[config.mk]
export PLATFORM = ihp-sg13g2
export DESIGN_NAME = alu_mult_sequencer
export DESIGN_NICKNAME = d
export VERILOG_FILES = /design/src/rtl/alu_mult_sequencer.sv
export SDC_FILE = /design/constraint.sdc
export NUM_CORES = 1
export LEC_CHECK = 0
export ABC_AREA = 1
export ABC_CLOCK_PERIOD_IN_PS = 2250
export BUFFER_PORTS_ARGS = -buffer_cell sg13g2_buf_2
export CAP_MARGIN = 10
export CORE_MARGIN = 30
export CORE_UTILIZATION = 35
export CTS_BUF_LIST = sg13g2_buf_2
export CTS_CLUSTER_DIAMETER = 60
export DETAILED_ROUTE_END_ITERATION = 8
export PLACE_DENSITY = 0.58
export SYNTH_ARGS = -nofsm -noshare
export SYNTH_HDL_FRONTEND = slang
export SYNTH_SLANG_ARGS = --single-unit
[constraint.sdc]
create_clock -name CLK -period 2.25 [get_ports CLK]
set_clock_uncertainty 0.05 [all_clocks]
set_input_delay 0.5625 -clock CLK [delete_from_list [all_inputs] [get_ports CLK]]
set_output_delay 0.5625 -clock CLK [all_outputs]
set_load 0.05 [all_outputs]
[src/rtl/alu_mult_sequencer.sv]
// rtl/alu_mult_sequencer.sv - shift-add multiply sequencer that borrows the shared ALU adder.
// Optional MULT_EARLY_EXIT_EN finishes as soon as the remaining multiplier bits are all zero.
package alu_mult_pkg;
  typedef logic [31:0] word_t;
  typedef enum logic [3:0] {
    ALU_SLL  = 4'd0,
    ALU_SRL  = 4'd1,
    ALU_ADD  = 4'd2,
    ALU_SUB  = 4'd3,
    ALU_AND  = 4'd4,
    ALU_OR   = 4'd5,
    ALU_XOR  = 4'd6,
    ALU_NOR  = 4'd7,
    ALU_SLT  = 4'd8,
    ALU_SLTU = 4'd9
  } aluop_t;
endpackage

module alu_mult_sequencer
  import alu_mult_pkg::*;
#(
  parameter int WIDTH = 32
) (
  input  logic             CLK,
  input  logic             RST,
  input  logic             start,
  input  logic [WIDTH-1:0] mcand,
  input  logic [WIDTH-1:0] mplier,
  output logic             busy,
  output logic             done,
  output logic [WIDTH-1:0] product,
  input  logic [WIDTH-1:0] ex_rdat1,
  input  logic [WIDTH-1:0] ex_rdat2,
  input  logic [WIDTH-1:0] ex_instr,
  input  aluop_t           ex_aluop,
  input  logic             ex_alusrc,
  output logic [WIDTH-1:0] alu_rdat1,
  output logic [WIDTH-1:0] alu_rdat2,
  output logic [WIDTH-1:0] alu_instr,
  output aluop_t           alu_aluop,
  output logic             alu_alusrc,
  input  logic [WIDTH-1:0] alu_out
);

  localparam int CW = $clog2(WIDTH);
  localparam logic [CW-1:0] LAST = CW'(WIDTH - 1);

  typedef enum logic [1:0] {IDLE = 2'd0, RUN = 2'd1, DONE = 2'd2} state_t;

  state_t           state_q, state_d;
  logic [WIDTH-1:0] acc_q, acc_d;
  logic [WIDTH-1:0] mc_q, mc_d;
  logic [WIDTH-1:0] mp_q, mp_d;
  logic [CW-1:0]    cnt_q, cnt_d;
  logic [WIDTH-1:0] product_q, product_d;
  logic [WIDTH-1:0] acc_nxt;
  logic             early_exit;

`ifdef MULT_EARLY_EXIT_EN
  assign early_exit = (mp_q == '0);
`else
  assign early_exit = 1'b0;
`endif

  always_ff @(posedge CLK) begin
    if (RST) begin
      state_q   <= IDLE;
      acc_q     <= '0;
      mc_q      <= '0;
      mp_q      <= '0;
      cnt_q     <= '0;
      product_q <= '0;
    end else begin
      state_q   <= state_d;
      acc_q     <= acc_d;
      mc_q      <= mc_d;
      mp_q      <= mp_d;
      cnt_q     <= cnt_d;
      product_q <= product_d;
    end
  end

  always_comb begin
    state_d    = state_q;
    acc_d      = acc_q;
    mc_d       = mc_q;
    mp_d       = mp_q;
    cnt_d      = cnt_q;
    product_d  = product_q;
    acc_nxt    = acc_q;
    busy       = 1'b0;
    done       = 1'b0;
    alu_rdat1  = ex_rdat1;
    alu_rdat2  = ex_rdat2;
    alu_instr  = ex_instr;
    alu_aluop  = ex_aluop;
    alu_alusrc = ex_alusrc;
    case (state_q)
      IDLE: begin
        if (start) begin
          acc_d   = '0;
          mc_d    = mcand;
          mp_d    = mplier;
          cnt_d   = '0;
          state_d = RUN;
        end
      end
      RUN: begin
        busy       = 1'b1;
        alu_rdat1  = acc_q;
        alu_rdat2  = mc_q;
        alu_aluop  = ALU_ADD;
        alu_alusrc = 1'b0;
        alu_instr  = '0;
        if (early_exit) begin
          state_d   = DONE;
          product_d = acc_q;
        end else begin
          // Shifts stay local so the ALU only ever sees the partial-product add.
          acc_nxt = mp_q[0] ? alu_out : acc_q;
          acc_d   = acc_nxt;
          mc_d    = mc_q << 1;
          mp_d    = mp_q >> 1;
          cnt_d   = cnt_q + CW'(1);
          if (cnt_q == LAST) begin
            state_d   = DONE;
            product_d = acc_nxt;
          end
        end
      end
      DONE: begin
        busy    = 1'b1;
        done    = 1'b1;
        state_d = IDLE;
      end
      default: state_d = IDLE;
    endcase
  end

  assign product = product_q;

endmodule

[ihp-sg13g2_excerpts/config.mk]
# From ihp-sg13g2/config.mk (excerpt)
# A value set with ?= is a default, which the design's own settings replace.
export DONT_USE_CELLS += \
sg13g2_lgcp_1 \
sg13g2_sighold \
sg13g2_slgcp_1 \
sg13g2_dfrbp_2
export MIN_ROUTING_LAYER    ?= Metal2
export MAX_ROUTING_LAYER    ?= Metal5
[ihp-sg13g2_excerpts/tech.lef]
# From ihp-sg13g2/lef/sg13g2_tech.lef (excerpt)
LAYER Metal1
  TYPE ROUTING ;
  DIRECTION HORIZONTAL ;
  PITCH 0.42 ;
  WIDTH 0.16 ;
END Metal1
LAYER Metal2
  TYPE ROUTING ;
  DIRECTION VERTICAL ;
  PITCH 0.48 ;
  WIDTH 0.20 ;
END Metal2
LAYER Metal3
  TYPE ROUTING ;
  DIRECTION HORIZONTAL ;
  PITCH 0.42 ;
  WIDTH 0.20 ;
END Metal3
LAYER Metal4
  TYPE ROUTING ;
  DIRECTION VERTICAL ;
  PITCH 0.48 ;
  WIDTH 0.20 ;
END Metal4
LAYER Metal5
  TYPE ROUTING ;
  DIRECTION HORIZONTAL ;
  PITCH 0.42 ;
  WIDTH 0.20 ;
END Metal5
# From ihp-sg13g2/lef/sg13g2_stdcell.lef (excerpt)
SITE CoreSite
  CLASS CORE ;
  SIZE 0.48 BY 3.78 ;
END CoreSite
[ihp-sg13g2_excerpts/setRC.tcl]
# From ihp-sg13g2/setRC.tcl (excerpt)
# Resistance in kohm and capacitance in pF, per um of wire. Final timing uses extracted values instead.
set_layer_rc -layer Metal2 -resistance 2.53519E-03 -capacitance 1.69121E-04
set_layer_rc -layer Metal3 -resistance 1.54329E-03 -capacitance 1.82832E-04
set_layer_rc -layer Metal4 -resistance 6.31424E-04 -capacitance 1.66454E-04
set_layer_rc -layer Metal5 -resistance 6.84051E-04 -capacitance 8.57431E-05
set_wire_rc -signal -resistance 2.07259E-03 -capacitance 1.73072E-04
set_wire_rc -clock -resistance 2.48603E-03 -capacitance 1.44812E-04
[ihp-sg13g2_excerpts/cells.lib]
/* Excerpt of the cell library that the flow read, with its values unchanged. It holds, for a
   selection of cell families, the type with the most instances after synthesis (run 1). It also
   covers part of the worst setup path after layout (run 1). Delay tables are given for some arcs of
   that path, cut to the rows and columns near its slews and loads. Where several tables fit an
   arc's edges, the slowest sets its delay; tables that set no delay on this path are left out. The
   other tables are samples, cut to their first index points. Everything else is left out. */
/* ihp-sg13g2/lib/sg13g2_stdcell_typ_1p20V_25C.lib */
library (sg13g2_stdcell_typ_1p20V_25C) {
  delay_model : table_lookup;
  capacitive_load_unit (1,pf);
  leakage_power_unit : "1pW";
  time_unit : "1ns";
  voltage_unit : "1V";
  nom_temperature : 25;
  nom_voltage : 1.2;
  operating_conditions (sg13g2_stdcell_typ_1p20V_25C) {
    process : 1;
    temperature : 25;
    voltage : 1.2;
  }
  lu_table_template (TIMING_DELAY_7x7ds1) {
    variable_1 : input_net_transition;
    variable_2 : total_output_net_capacitance;
  }
  power_lut_template (passive_POWER_7x1ds1) {
    variable_1 : input_transition_time;
  }
  cell (sg13g2_a21oi_1) {
    area : 9.072;
    cell_leakage_power : 114.477;
    pin (Y) {
      direction : "output";
      function : "!((A1*A2)+B1)";
    }
    pin (A1) {
      direction : "input";
      capacitance : 0.00301392;
      rise_capacitance : 0.00298592;
      fall_capacitance : 0.00304192;
    }
    pin (A2) {
      direction : "input";
      capacitance : 0.00304949;
      rise_capacitance : 0.00309582;
      fall_capacitance : 0.00300316;
    }
    pin (B1) {
      direction : "input";
      capacitance : 0.00287829;
      rise_capacitance : 0.0029488;
      fall_capacitance : 0.00280779;
    }
  }
  cell (sg13g2_buf_2) {
    area : 9.072;
    pin (X) {
      direction : "output";
      function : "A";
      timing () {
        related_pin : "A";
        timing_sense : positive_unate;
        timing_type : combinational;
        cell_fall (TIMING_DELAY_7x7ds1) {
          index_1 ("0.0186, 0.0966");
          index_2 ("0.001, 0.0468, 0.078, 0.1296");
          values ( \
            "0.0610477, 0.122568, 0.157706, 0.215185", \
            "0.0973287, 0.160149, 0.195372, 0.252816" \
          );
        }
      }
    }
    pin (A) {
      direction : "input";
      capacitance : 0.00261926;
      rise_capacitance : 0.002663;
      fall_capacitance : 0.00257552;
    }
  }
  cell (sg13g2_dfrbpq_1) {
    area : 48.9888;
    cell_leakage_power : 510.516;
    pin (Q) {
      direction : "output";
      function : "IQ";
      timing () {
        related_pin : "CLK";
        timing_sense : non_unate;
        timing_type : rising_edge;
        cell_rise (TIMING_DELAY_7x7ds1) {
          index_1 ("0.0186, 0.0966");
          index_2 ("0.001, 0.0234");
          values ( \
            "0.156312, 0.221556", \
            "0.193883, 0.259702" \
          );
        }
      }
    }
    pin (CLK) {
      direction : "input";
      capacitance : 0.00276968;
      rise_capacitance : 0.00296935;
      fall_capacitance : 0.00253673;
      internal_power () {
        rise_power (passive_POWER_7x1ds1) {
          index_1 ("0.0186, 0.0966, 0.174");
          values ( \
            "0.0110468, 0.0106605, 0.0106869" \
          );
        }
      }
    }
    pin (D) {
      direction : "input";
      capacitance : 0.00141962;
      rise_capacitance : 0.00140953;
      fall_capacitance : 0.00142972;
    }
    pin (RESET_B) {
      direction : "input";
      capacitance : 0.00508666;
      rise_capacitance : 0.00509659;
      fall_capacitance : 0.00507838;
    }
    ff (IQ,IQN) {
      clear : "RESET_B'";
      clocked_on : "CLK";
      next_state : "D";
    }
  }
  cell (sg13g2_inv_1) {
    area : 5.4432;
    pin (Y) {
      direction : "output";
      function : "!(A)";
      timing () {
        related_pin : "A";
        timing_sense : negative_unate;
        timing_type : combinational;
        cell_fall (TIMING_DELAY_7x7ds1) {
          index_1 ("0.0186, 0.0966, 0.174");
          index_2 ("0.001, 0.0234");
          values ( \
            "0.0198838, 0.0721482", \
            "0.0396842, 0.11785", \
            "0.0504068, 0.151895" \
          );
        }
      }
    }
    pin (A) {
      direction : "input";
      capacitance : 0.00286745;
      rise_capacitance : 0.0029192;
      fall_capacitance : 0.00281571;
    }
  }
  cell (sg13g2_mux2_1) {
    area : 18.144;
    pin (X) {
      direction : "output";
      function : "(!S*A0)+(S*A1)";
      timing () {
        related_pin : "S";
        timing_sense : negative_unate;
        timing_type : combinational;
        when : "(A0 * !A1)";
        cell_fall (TIMING_DELAY_7x7ds1) {
          index_1 ("0.0186, 0.0966, 0.174");
          index_2 ("0.001, 0.0234");
          values ( \
            "0.138607, 0.204684", \
            "0.171992, 0.237997", \
            "0.193266, 0.259153" \
          );
        }
      }
    }
    pin (A0) {
      direction : "input";
      capacitance : 0.00278055;
      rise_capacitance : 0.00282301;
      fall_capacitance : 0.00273808;
    }
    pin (A1) {
      direction : "input";
      capacitance : 0.00288461;
      rise_capacitance : 0.0029269;
      fall_capacitance : 0.00284232;
    }
    pin (S) {
      direction : "input";
      capacitance : 0.00505031;
      rise_capacitance : 0.00509659;
      fall_capacitance : 0.00500403;
    }
  }
  cell (sg13g2_nand2_1) {
    area : 7.2576;
    cell_leakage_power : 81.2456;
    pin (Y) {
      direction : "output";
      function : "!(A*B)";
    }
    pin (A) {
      direction : "input";
      capacitance : 0.00288593;
      rise_capacitance : 0.00292764;
      fall_capacitance : 0.00284422;
    }
    pin (B) {
      direction : "input";
      capacitance : 0.00297812;
      rise_capacitance : 0.00309603;
      fall_capacitance : 0.0028602;
    }
  }
  cell (sg13g2_nand2_2) {
    area : 10.8864;
    pin (Y) {
      direction : "output";
      function : "!(A*B)";
      timing () {
        related_pin : "A";
        timing_sense : negative_unate;
        timing_type : combinational;
        cell_rise (TIMING_DELAY_7x7ds1) {
          index_1 ("0.0186, 0.0966, 0.174");
          index_2 ("0.001, 0.0468");
          values ( \
            "0.0204448, 0.0866931", \
            "0.0389719, 0.129352", \
            "0.0479238, 0.162963" \
          );
        }
      }
    }
    pin (A) {
      direction : "input";
      capacitance : 0.00559162;
      rise_capacitance : 0.00568422;
      fall_capacitance : 0.00549903;
    }
    pin (B) {
      direction : "input";
      capacitance : 0.00571313;
      rise_capacitance : 0.00595231;
      fall_capacitance : 0.00547395;
    }
  }
  cell (sg13g2_o21ai_1) {
    area : 9.072;
    cell_leakage_power : 126.64;
    pin (Y) {
      direction : "output";
      function : "!((A1+A2)*B1)";
    }
    pin (A1) {
      direction : "input";
      capacitance : 0.00337155;
      rise_capacitance : 0.00346418;
      fall_capacitance : 0.00327892;
    }
    pin (A2) {
      direction : "input";
      capacitance : 0.0033406;
      rise_capacitance : 0.00352754;
      fall_capacitance : 0.00315366;
    }
    pin (B1) {
      direction : "input";
      capacitance : 0.00320963;
      rise_capacitance : 0.00329962;
      fall_capacitance : 0.00311964;
    }
  }
}
== After elaboration in Yosys (flattened, before gate mapping) ==
Cells that the tools add are included.

* Add/subtract/negate cells: 1
* Equality and inequality tests: 5
* Mux-type cells: 19
* Reductions and logical operators: 6

{| class="wikitable"
|+ Operator list
! cell !! number
|-
| 32-bit two-way mux || 7
|-
| 32-bit one-hot mux with 2 select lines || 3
|-
| 5-bit one-hot mux with 2 select lines || 1
|-
| 2-bit AND reduction || 3
|-
| 5-bit by 1-bit adder with 5-bit output, second input constant || 1
|-
| 5-bit == test, second input constant || 1
|-
| 5-bit two-way mux || 1
|-
| 2-bit two-way mux || 2
|-
| 4-bit two-way mux || 1
|-
| 2-bit inequality test, second input constant || 2
|-
| 2-bit one-hot mux with 2 select lines || 1
|-
| 1-bit two-way mux || 3
|-
| 2-bit by 1-bit == test with 1-bit output, second input constant || 1
|-
| 2-bit == test, second input constant || 1
|-
| 2-bit logical NOT || 1
|-
| 2-bit nonzero test || 1
|-
| 2-bit OR reduction || 1
|}

* Flip-flop bits (word level): 135
* Input port bits: 200
* Output and inout bits: 135
* Word-level logic and storage cells: 37

== Depth between registers and ports, before layout ==
Gate-level depths: netlist (run 1).

* Word-level depth: 3
* Gate-level depth with buffers: 9
* Mapped depth without buffers: 7

== Least setup slack after synthesis (run 1) ==
Ideal clock, no wire load.

* Path kind: flip-flop to output port
* Start: reg state_q[0]
* End: out alu_rdat2[10]
* Arrival: 1.102 ns
* Data required time: 1.637 ns
* Setup slack: 0.536 ns
* Stages on the path, launching flop included: 9
* Buffers on the path: 5
* Cell sequence: dfrbpq_1 buf_8 nand2_1 buf_4 inv_2 buf_8 buf_4 buf_2 o21ai_1

* Word-level cells in the longest chain between the ends: 2

{| class="wikitable"
|+ RTL lines
! what !! line !! source
|-
| start, declared || 50 || <nowiki>state_t state_q, state_d;</nowiki>
|-
| start signal, assigned || 74 || <nowiki>state_q <= state_d;</nowiki>
|-
| 2-bit by 1-bit == test with 1-bit output || 98 || <nowiki>case (state_q)</nowiki>
|-
| 32-bit two-way mux || 98 ||
|-
| end, declared || 38 || <nowiki>output logic [WIDTH-1:0] alu_rdat2,</nowiki>
|}

Every way passes these cells.

== Final worst setup path (run 1) ==
* Start: reg state_q[1]
* End: out alu_rdat1[31]

* Word-level cells in the longest chain between the ends: 2

{| class="wikitable"
|+ RTL lines
! what !! line !! source
|-
| 2-bit by 1-bit == test with 1-bit output || 98 ||
|-
| 32-bit two-way mux || 98 ||
|-
| end, declared || 37 || <nowiki>output logic [WIDTH-1:0] alu_rdat1,</nowiki>
|}

Every way passes these cells.

== The excerpt's cells in the synthesized netlist (run 1) ==
{| class="wikitable"
|+ Instances and area
! library cell !! number !! total area (µm²)
|-
| nand2_1 || 204 || 1,480.6
|-
| a21oi_1 || 163 || 1,478.7
|-
| dfrbpq_1 || 135 || 6,613.5
|-
| o21ai_1 || 95 || 861.8
|-
| buf_2 || 40 || 362.9
|-
| inv_1 || 39 || 212.3
|-
| mux2_1 || 33 || 598.8
|-
| other types (11) || 253 || 2,257.1
|-
| all cells || 962 || 13,865.6
|}

== Cell delays on the worst setup path of the routed design (run 1) ==
Loads are pin plus wire capacitance. Wire resistance can move a delay away from a plain table lookup.

* Path kind: flip-flop to output port
* Clock arrival at the launching flip-flop: 0.4140 ns

{| class="wikitable"
|+ Arcs
! library cell !! timing arc !! transitions !! wire delay to the input (ns) !! slew at the input (ns) !! fanout !! output load (pF) !! arc delay (ns)
|-
| dfrbpq_1 || CLK -> Q || rise -> rise || 0.0000 || 0.0597 || 2 || 0.0074 || 0.1947
|-
| inv_1 || A -> Y || rise -> fall || 0.0000 || 0.0401 || 3 || 0.0159 || 0.0647
|-
| nand2_2 || A -> Y || fall -> rise || 0.0002 || 0.0578 || 3 || 0.0206 || 0.0631
|-
| buf_2 || A -> X || rise -> rise || 0.0004 || 0.0586 || 7 || 0.0439 || 0.1405
|-
| buf_4 || A -> X || rise -> rise || 0.0011 || 0.0986 || 8 || 0.0439 || 0.1484
|-
| buf_2 || A -> X || rise -> rise || 0.0014 || 0.0604 || 7 || 0.0380 || 0.1330
|-
| mux2_1 || S -> X || rise -> fall || 0.0005 || 0.0867 || 1 || 0.0060 || 0.1826
|-
| buf_2 || A -> X || fall -> fall || 0.0001 || 0.0426 || 1 || 0.0560 || 0.1436
|}

* Arrival: 1.4896 ns
* Data required time: 1.6375 ns
* Setup slack: 0.1480 ns

==> results of run 1 <==
layer usage:
layer	global-route usage (%)	up-vias	share of wire, %
Metal1	-	4205	-
Metal5	0	-	0.089
Metal2	18.0	3360	51
Metal4	0.117	3	1.6
Metal3	13.0	69	47
registers in the layout, indices dropped and copies added (netlist names):
signal / count
mp_q: 32
product: 32
cnt_q: 5
state_q: 2
acc_q: 32
mc_q: 32
layout by cell type, fill, tap and decap left out, types with 33 or more instances in the layout:
| cell type | count |
|---|---|
| a21oi_1 | 163 |
| buf_1 | 94 |
| buf_2 | 392 |
| dfrbpq_1 | 134 |
| inv_1 | 46 |
| mux2_1 | 33 |
| nand2_1 | 202 |
| nor2_1 | 70 |
| nor2b_1 | 94 |
| o21ai_1 | 95 |
| tiehi | 135 |
how the worst min path moves through the flow:
| stage | start | endpoint | slack (ns) |
|---|---|---|---|
| after floorplan | cnt_q[3] | cnt_q[3] | 0.22 |
| after global placement | cnt_q[3] | cnt_q[3] | 0.24 |
| after detailed placement | cnt_q[3] | cnt_q[3] | 0.24 |
| after CTS | RST | mp_q[31] | 0.24 |
| after global routing | mcand[0] | mc_q[0] | 0.21 |
| final | cnt_q[3] | cnt_q[3] | 0.25 |
timing repair:
item | in CTS | in global routing
resized for setup | 5 | 22
endpoints found under the setup margin | 39 | 64
setup buffers | 0 | 0
hold buffers | 0 | 0
power by group:
group / switching, W / total (W) / internal, W
Sequential: 0.0000535 / 0.00345 / 0.00339
Clock: 0.000613 / 0.00105 / 0.000437
Combinational: 0.000722 / 0.00115 / 0.000431
Total: 0.00139 / 0.00565 / 0.00426
layout make-up:
class / count / area share (%)
clock buffer: 49 / 2.40
clock inverter: 7 / 0.205
inverter: 41 / 1.22
multi-input combinational: 707 / 33.6
sequential: 135 / 35.7
tie: 135 / 5.28
timing repair buffer: 452 / 21.7
cell families after synthesis:
group	Yosys count	share of synthesized area, %
DFF	135	47.7
other	1	0.0523
AOI/OAI and AO/OA	258	16.9
and+or+nand+nor	416	23.6
muxes	33	4.32
buffers and inverters	119	7.42
worst min-delay path: stages (launching register included):
cell and delay [ns]:
dfrbpq_1 0.19, a21oi_1 0.05, nor3_1 0.04
per-stage QoR:
stage	TNS, ns	setup slack [ns]	hold WS (ns)
floorplan	0	0.536	0.225
global placement	0	0.432	0.237
detailed placement	0	0.392	0.240
CTS	0	0.0318	0.236
global route	-1.27	-0.0631	0.209
finish	0	0.148	0.254
==> key figures, run 1 <==
STA
  • Final Hold Vio Count: 0
  • Max Freq: 476 MHz
  • Period utilization: 93.4%
  • Slew headroom: 88.8%
  • Max-fanout violation count: 1
  • Tmin final: 2.10 ns
  • RSZ-0062 raised after global routing: yes
  • Setup violators final: 0
  • Count of pins over their slew limit: 0
  • Worst-Margin Slew: 0.280 ns

Global routing
  • Initial antenna violation count: 0
  • GR Overflow Total: 0
  • Largest net degree at the start of global routing: 17
  • Overall Global Routing Usage: 7.64%
  • First-pass GRT wire length: 57500 µm
  • Number of global-route vias before repair: 8087

Synth
  • Main area contributors after synthesis: dfrbpq_1 (48%), nand2_1 (11%), a21oi_1 (11%)
  • Ys flop type: dfrbpq_1
  • Synth Instances: 962
  • Register area share after synthesis: 47.7%
  • #FFs+latches synth: 135
  • Most common cell in the netlist: nand2_1
  • Post-synthesis cell area: 13900 µm²
  • Syn_area_per_cell: 14.4 µm²
  • YS warnings: 1
  • Synth cell types: 18
  • Area leader, netlist: dfrbpq_1
  • Synth cell count leaders: nand2_1 (204), a21oi_1 (163), dfrbpq_1 (135)
  • Area share of the largest cell type after synthesis: 47.7%

Floorplan
  • Row count: 52
  • Starting Density: 35.5%
  • Die ar.: 67100 µm²
  • IO Pins: 335
  • Well tap count: 0
  • Core Footprint: 39100 µm²
  • Die width: 259 µm
  • Die H: 259 µm

Critical path
  • Slowest cell on crit path: dfrbpq_1
  • Worst path depth: 7
  • CP most frequent cell: buf_2
  • CP cell instances: inv_1, nand2_2, buf_2, buf_4, buf_2, mux2_1, buf_2
  • Crit path DAT: 1.49 ns
  • Reg2reg end: mp_q[19]
  • Setup CP Type: reg2out
  • R2r startpoint: state_q[1]
  • CP startpoint kind: flip-flop
  • Max FO, Critical Path: 8
  • CP startpoint: state_q[1]
  • Worst reg2reg path depth: 11
  • Reg-to-reg slack, setup: 0.58 ns
  • Worst Path Required: 1.64 ns
  • CP endpoint kind: output port
  • Critical path's top delay family: buffers and inverters
  • Buf/Inv on CP: 5
  • Worst setup path endpoint: alu_rdat1[31]
  • Crit path largest cell delay: 0.19 ns

Placed design
  • Placed cells: 1470
  • Global placer's final weighted congestion: 0.613
  • Buffers on Ports: 334
  • Dpl cell area: 18000 µm²
  • Hpwl dp: 33200 µm

Route
  • Metal4 wire len: 648 µm
  • WL final: 39500 µm
  • Vias per inst: 5.00
  • DRT iter0 DRCs: 253
  • WL Metal2: 20200 µm
  • First-pass DRT Iterations: 4
  • DR vias: 7637
  • DR DRC count: 0
  • Average wire per standard cell: 25.9 µm
  • Final ANT Viol Nets: 0
  • Metal3 wire len: 18600 µm

Final layout
  • Design Area, Final: 18500 µm²
  • Multi-input gate area: 6220 µm²
  • Filler Cell Count: 2522
  • Synth-to-Final Area Change: 33.8%
  • Reg area: 6620 µm²
  • Final core utilization: 47.5%
  • Share of layout cells above drive strength 1: 27.0%
  • N_diodes: 0
  • Final std cells w/o fill: 1526
  • Fin nets: 1721

CTS
  • Sink Count: 135
  • Root buffer cell: buf_2
  • CTS buffer count: 49
  • Clock Latency Late Sink: 0.42 ns
  • CTS tree: built
  • Worst-path clk slew: 0.06 ns
  • Worst-case clock buffer depth: 3
  • Htree depth: 5

Power and ir drop
  • Final Power: 0.00565 W
  • LEAKAGE: 1340 nW
  • Power Density: 305 nW/µm²
  • Peak VDD IR: 0.0186 V

Status
  • Status: finished, violations left
  • Violated checks: fanout limit

Min path
  • Hold-critical path depth: 2
  • Hold crit path type: reg2reg

Run
  • Max-cap check violation count: 0
(Power assumes the default switching activity.)
==> run 2: changes to the inputs <==
- ABC_CLOCK_PERIOD_IN_PS: 2250 -> 2700
- PLACE_DENSITY: 0.58 -> unset
- clock period: 2.25 -> 2.7 ns (I/O delays scaled with it)
==> key figures, run 2 (synthesized netlist as in run 1, its figures left out) <==
Status
  • Status: finished, violations left
  • Violated checks: fanout limit

Critical path
  • Max FO, Critical Path: 8 (unchanged)
  • CP endpoint kind: output port
  • CP startpoint kind: flip-flop
  • Crit path DAT: 1.74 ns (+0.25 ns)
  • Worst Path Required: 1.98 ns (+0.34 ns)
  • Setup CP Type: reg2out

CTS
  • CTS buffer count: 49 (unchanged)
  • Post-CTS Hold Buffers: 0 (unchanged)
  • Worst-case clock buffer depth: 3 (unchanged)
  • Htree depth: 5 (unchanged)
  • Sink Count: 135 (unchanged)
  • Worst-path clk slew: 0.05 ns (about the same)
  • Root buffer cell: buf_2
  • CTS tree: built
  • Setup bufs post-CTS: 0 (unchanged)
  • Resize count post-CTS: 0 (-5)
  • Clock Latency Late Sink: 0.43 ns (about the same)

Final layout
  • N_diodes: 0 (unchanged)
  • Filler Cell Count: 2458 (-2.5%)
  • Share of layout cells above drive strength 1: 25.6% (-1.4 points)
  • Synth-to-Final Area Change: 32.4%
  • Most frequent cells in the layout: buf_2 (386), nand2_1 (204), a21oi_1 (163)
  • Design Area, Final: 18400 µm² (-1.1%)
  • Fin nets: 1713 (-0.46%)
  • Commonest non-fill, non-tap cell in the layout: buf_2

Route
  • DR vias: 7578 (-0.77%)
  • WL final: 39100 µm (-1.1%)
  • Average wire per standard cell: 25.7 µm (-0.57%)
  • DRT iter0 DRCs: 295 (+17%)
  • Metal3 wire len: 18400 µm (-0.94%)
  • Highest metal used: Metal5
  • First-pass DRT Iterations: 4 (unchanged)
  • Vias per inst: 4.99 (-0.25%)
  • Metal4 wire len: 694 µm (+7.1%)
  • DR DRC count: 0 (unchanged)
  • WL Metal2: 19900 µm (-1.4%)
  • Final ANT Viol Nets: 0 (unchanged)

Placed design
  • Global placer's final weighted congestion: 0.624 (+1.8%)
  • Dpl cell area: 17900 µm² (-0.54%)
  • Buffers on Ports: 334 (unchanged)
  • Hpwl dp: 33100 µm (-0.43%)

STA
  • Setup TNS: 0 ns (unchanged)
  • Tmin final: 2.47 ns
  • Final Hold Vio Count: 0 (unchanged)
  • Max-fanout violation count: 1 (unchanged)
  • Slew headroom: 89.0% (+0.16 points)
  • RSZ-0062 raised after global routing: no
  • Max Freq: 406 MHz
  • Setup violators final: 0 (unchanged)
  • Worst-Margin Slew: 0.276 ns (-0.00393 ns)
  • Period utilization: 91.3%
  • Count of pins over their slew limit: 0 (unchanged)

Power and ir drop
  • Power Density: 255 nW/µm² (-16%)
  • LEAKAGE: 1360 nW (+1.6%)
  • Peak VDD IR: 0.00570 V (-69%)

Floorplan
  • Die width: 259 µm (unchanged)
  • Die H: 259 µm (unchanged)
  • Starting Density: 35.5% (unchanged)
  • IO Pins: 335 (unchanged)
  • Row count: 52 (unchanged)
  • Core Footprint: 39100 µm² (unchanged)
  • Well tap count: 0 (unchanged)
  • Die ar.: 67100 µm² (unchanged)

Global routing
  • GR Overflow Total: 0 (unchanged)
  • Initial antenna violation count: 1 (+1)
  • Largest net degree at the start of global routing: 17 (unchanged)
  • Number of global-route vias before repair: 8018 (-0.85%)
  • First-pass GRT wire length: 56900 µm (-0.99%)
  • Overall Global Routing Usage: 7.57% (-0.075 points)

Run
  • Max-cap check violation count: 0 (unchanged)

Min path
  • Hold crit path type: reg2reg
## run 2: cell types whose count changed in the layout (fill, tap and decap cells not counted), sizes merged
cell  before  now
buf      501  493
## run 2: layout make-up
| class | count | area (µm²) | share of cell area [%] |
|---|---|---|---|
| multi-input combinational | 707 | 6220 | 33.9 |
| timing repair buffer | 444 | 3830 | 20.9 |
| inverter | 41 | 227 | 1.24 |
| clock inverter | 7 | 38.1 | 0.208 |
| sequential | 135 | 6610 | 36.0 |
| clock buffer | 49 | 445 | 2.42 |
| tie | 135 | 980 | 5.34 |
## run 2: worst paths after layout
check / from / to / slack [ns] / depth (start not counted)
worst max register to register: state_q[0] / product[12] / 1.08 / 8
worst min-delay path: product[22] / product[22] / 0.26 / 2
worst max-delay path: state_q[0] / alu_rdat1[13] / 0.23 / 6
worst min register to register: product[22] / product[22] / 0.26 / 2
## run 2: power breakdown
| group | switching (W) | total, W | internal (W) |
|---|---|---|---|
| clock | 0.000508 | 0.000874 | 0.000364 |
| combinational | 0.000597 | 0.000936 | 0.000339 |
| sequential | 0.0000466 | 0.00288 | 0.00283 |
## run 2: critical path, stage by stage, from the launching register on
cell	delay, ns
dfrbpq_1	0.22
nand2_1	0.11
buf_1	0.19
buf_1	0.23
buf_1	0.22
mux2_1	0.21
buf_2	0.15
## run 2: routing by layer
metal,up-vias,GRT usage (%)
Metal1,4195,-
Metal5,-,0
Metal2,3307,17.9
Metal3,72,12.8
Metal4,4,0.0456
## run 2: through the flow
stage / std cells / total power, W / util (%) / worst slack, ns / hold slack [ns]
2_1_floorplan: 1096 / 0.00355 / - / 0.873 / 0.225
3_3_place_gp: 1462 / 0.00385 / 45.7 / 0.690 / 0.237
3_5_place_dp: 1462 / 0.00386 / 45.7 / 0.584 / 0.242
4_1_cts: 1518 / 0.00471 / 47.0 / 0.177 / 0.259
5_1_grt: 1518 / 0.00490 / 47.0 / 0.00765 / 0.266
6_report: 1518 / 0.00469 / 47.0 / 0.235 / 0.255
==> run 3: changes to the inputs <==
==> constraint.sdc (replaced) <==
create_clock -name CLK -period 2.7 [get_ports CLK]
set_clock_uncertainty 0.05 [all_clocks]
set_input_delay 0.27 -clock CLK [delete_from_list [all_inputs] [get_ports CLK]]
set_output_delay 0.27 -clock CLK [all_outputs]
set_load 0.05 [all_outputs]
==> key figures, run 3 (synthesized netlist as in run 1, its figures left out) <==
Status
  • Status: finished, violations left
  • Violated checks: fanout limit

Critical path
  • Reg2reg end: mc_q[2]
  • Setup CP Type: reg2out
  • Slowest cell on crit path: dfrbpq_1
  • Reg-to-reg slack, setup: 1.11 ns (+0.03 ns)
  • CP most frequent cell: buf_1
  • Max FO, Critical Path: 8 (unchanged)
  • CP endpoint kind: output port
  • CP startpoint: state_q[0]
  • Worst Path Required: 2.38 ns (+0.40 ns)
  • CP startpoint kind: flip-flop
  • Crit path largest cell delay: 0.23 ns (about the same)
  • Buf/Inv on CP: 5 (+1)
  • CP cell instances: nand2_1, buf_1, buf_1, buf_1, buf_1, mux2_1, buf_2
  • Critical path's top delay family: buffers and inverters
  • Worst reg2reg path depth: 8 (unchanged)
  • Crit path DAT: 1.84 ns (+0.10 ns)
  • R2r startpoint: state_q[0]

Global routing
  • Number of global-route vias before repair: 8139 (+1.5%)
  • Initial antenna violation count: 1 (unchanged)
  • GR Overflow Total: 0 (unchanged)
  • Largest net degree at the start of global routing: 17 (unchanged)
  • Overall Global Routing Usage: 7.69% (+0.12 points)
  • First-pass GRT wire length: 58200 µm (+2.2%)

STA
  • Setup violators final: 0 (unchanged)
  • Setup TNS: 0 ns (unchanged)
  • Count of pins over their slew limit: 0 (unchanged)
  • Period utilization: 80.1% (-11 points)
  • Slew headroom: 89.7% (+0.73 points)
  • RSZ-0062 raised after global routing: no
  • Max Freq: 463 MHz (+14%)
  • Worst-Margin Slew: 0.258 ns (-0.0184 ns)
  • Max-fanout violation count: 1 (unchanged)
  • Tmin final: 2.16 ns (-0.303 ns)
  • Final Hold Vio Count: 0 (unchanged)

Final layout
  • Most frequent cells in the layout: buf_2 (383), nand2_1 (204), a21oi_1 (163)
  • Final std cells w/o fill: 1572 (+3.6%)
  • Commonest non-fill, non-tap cell in the layout: buf_2
  • Fin nets: 1767 (+3.2%)
  • Synth-to-Final Area Change: 38.8%
  • N_diodes: 0 (unchanged)
  • Share of layout cells above drive strength 1: 24.5% (-1.1 points)

Floorplan
  • Die ar.: 67100 µm² (unchanged)
  • Die width: 259 µm (unchanged)
  • Die H: 259 µm (unchanged)
  • IO Pins: 335 (unchanged)
  • Core Footprint: 39100 µm² (unchanged)
  • Starting Density: 35.5% (unchanged)
  • Row count: 52 (unchanged)
  • Well tap count: 0 (unchanged)

Route
  • Final ANT Viol Nets: 0 (unchanged)
  • First-pass DRT Iterations: 6 (+2)
  • WL final: 40300 µm (+3.2%)
  • DR DRC count: 0 (unchanged)
  • DR vias: 7935 (+4.7%)
  • Average wire per standard cell: 25.7 µm (-0.37%)
  • DRT iter0 DRCs: 365 (+24%)
  • Vias per inst: 5.05 (+1.1%)

Power and ir drop
  • Power Density: 246 nW/µm² (-3.5%)
  • Final Power: 0.00474 W (+1.2%)
  • Peak VDD IR: 0.00577 V (+1.1%)
  • LEAKAGE: 1330 nW (-2.5%)

Placed design
  • Global placer's final weighted congestion: 0.621 (-0.56%)
  • Placed cells: 1460 (-0.14%)
  • Hpwl dp: 33000 µm (-0.37%)
  • Buffers on Ports: 334 (unchanged)

Min path
  • Hold crit path type: in2reg
  • Hold-critical path depth: 4 (+2)
  • Hold path endpoint: mc_q[28]
  • Worst hold path startpoint: mcand[28]

CTS
  • Sink Count: 135 (unchanged)
  • Setup bufs post-CTS: 0 (unchanged)
  • Htree depth: 5 (unchanged)
  • Clock Latency Late Sink: 0.43 ns (about the same)
  • CTS tree: built
  • Worst-case clock buffer depth: 3 (unchanged)
  • Root buffer cell: buf_2
  • Worst-path clk slew: 0.06 ns (about the same)
  • Resize count post-CTS: 0 (unchanged)
  • CTS buffer count: 49 (unchanged)

Run
  • Max-cap check violation count: 0 (unchanged)
run 3: cell types whose count changed in the layout (fill, tap and decap cells not counted):
cell           before  now
buf_2             386  383
dlygate4sd3_1       0   56
buf_1             107  108
run 3: worst max path at each step:
stage	slack, ns	cells past startpoint	endpoint
floorplan	1.28	8	alu_rdat2[10]
global placement	1.02	8	alu_rdat1[1]
detailed placement	1.0	7	alu_rdat1[2]
CTS	0.49	7	alu_rdat1[2]
global route	0.31	7	alu_rdat1[1]
finish	0.54	7	alu_rdat1[2]
run 3: metrics by stage:
stage | setup WS, ns | instance area (µm²) | hold WS, ns | utilization (%)
finish | 0.538 | 19200 | 0.0659 | 49.3
global route | 0.307 | 19200 | 0.00170 | 49.3
CTS | 0.490 | 18900 | 0.0000442 | 48.3
detailed placement | 0.997 | 17900 | 0.241 | 45.7
global placement | 1.02 | 17900 | 0.238 | 45.7
floorplan | 1.28 | 14800 | 0.225 | -
run 3: area by class of cell:
| cell class | count | area [µm²] |
|---|---|---|
| fill | 2380 | 19800 |
| sequential | 135 | 6610 |
| multi-input combinational | 707 | 6220 |
| timing repair buffer | 498 | 4730 |
| tie | 135 | 980 |
| clock buffer | 49 | 445 |
| inverter | 41 | 227 |
| clock inverter | 7 | 38.1 |
run 3: per-layer routing:
metal | vias up | GRT usage [%] | wire length, µm
Metal1 | 4304 | - | -
Metal2 | 3535 | 18.6 | 21200
Metal3 | 92 | 12.7 | 18500
Metal4 | 4 | 0 | 631
Metal5 | - | 0 | 13
run 3: power by group:
part / internal (W) / switching (W) / total, W
Clock: 0.000364 / 0.000513 / 0.000878
Sequential: 0.00283 / 0.0000457 / 0.00287
Combinational: 0.000381 / 0.000610 / 0.000991
run 3: what timing repair did:
| item | 4_1_cts | 5_1_grt |
|---|---|---|
| hold endpoints to repair | 33 | 24 |
| setup endpoints to repair | 0 | 0 |
| hold buffers | 32 | 24 |
run 3: tightest hold or removal path, stage by stage:
cell and delay (ns):
buf_2 0.06, nand2_1 0.03, and2_1 0.09, a21oi_1 0.06
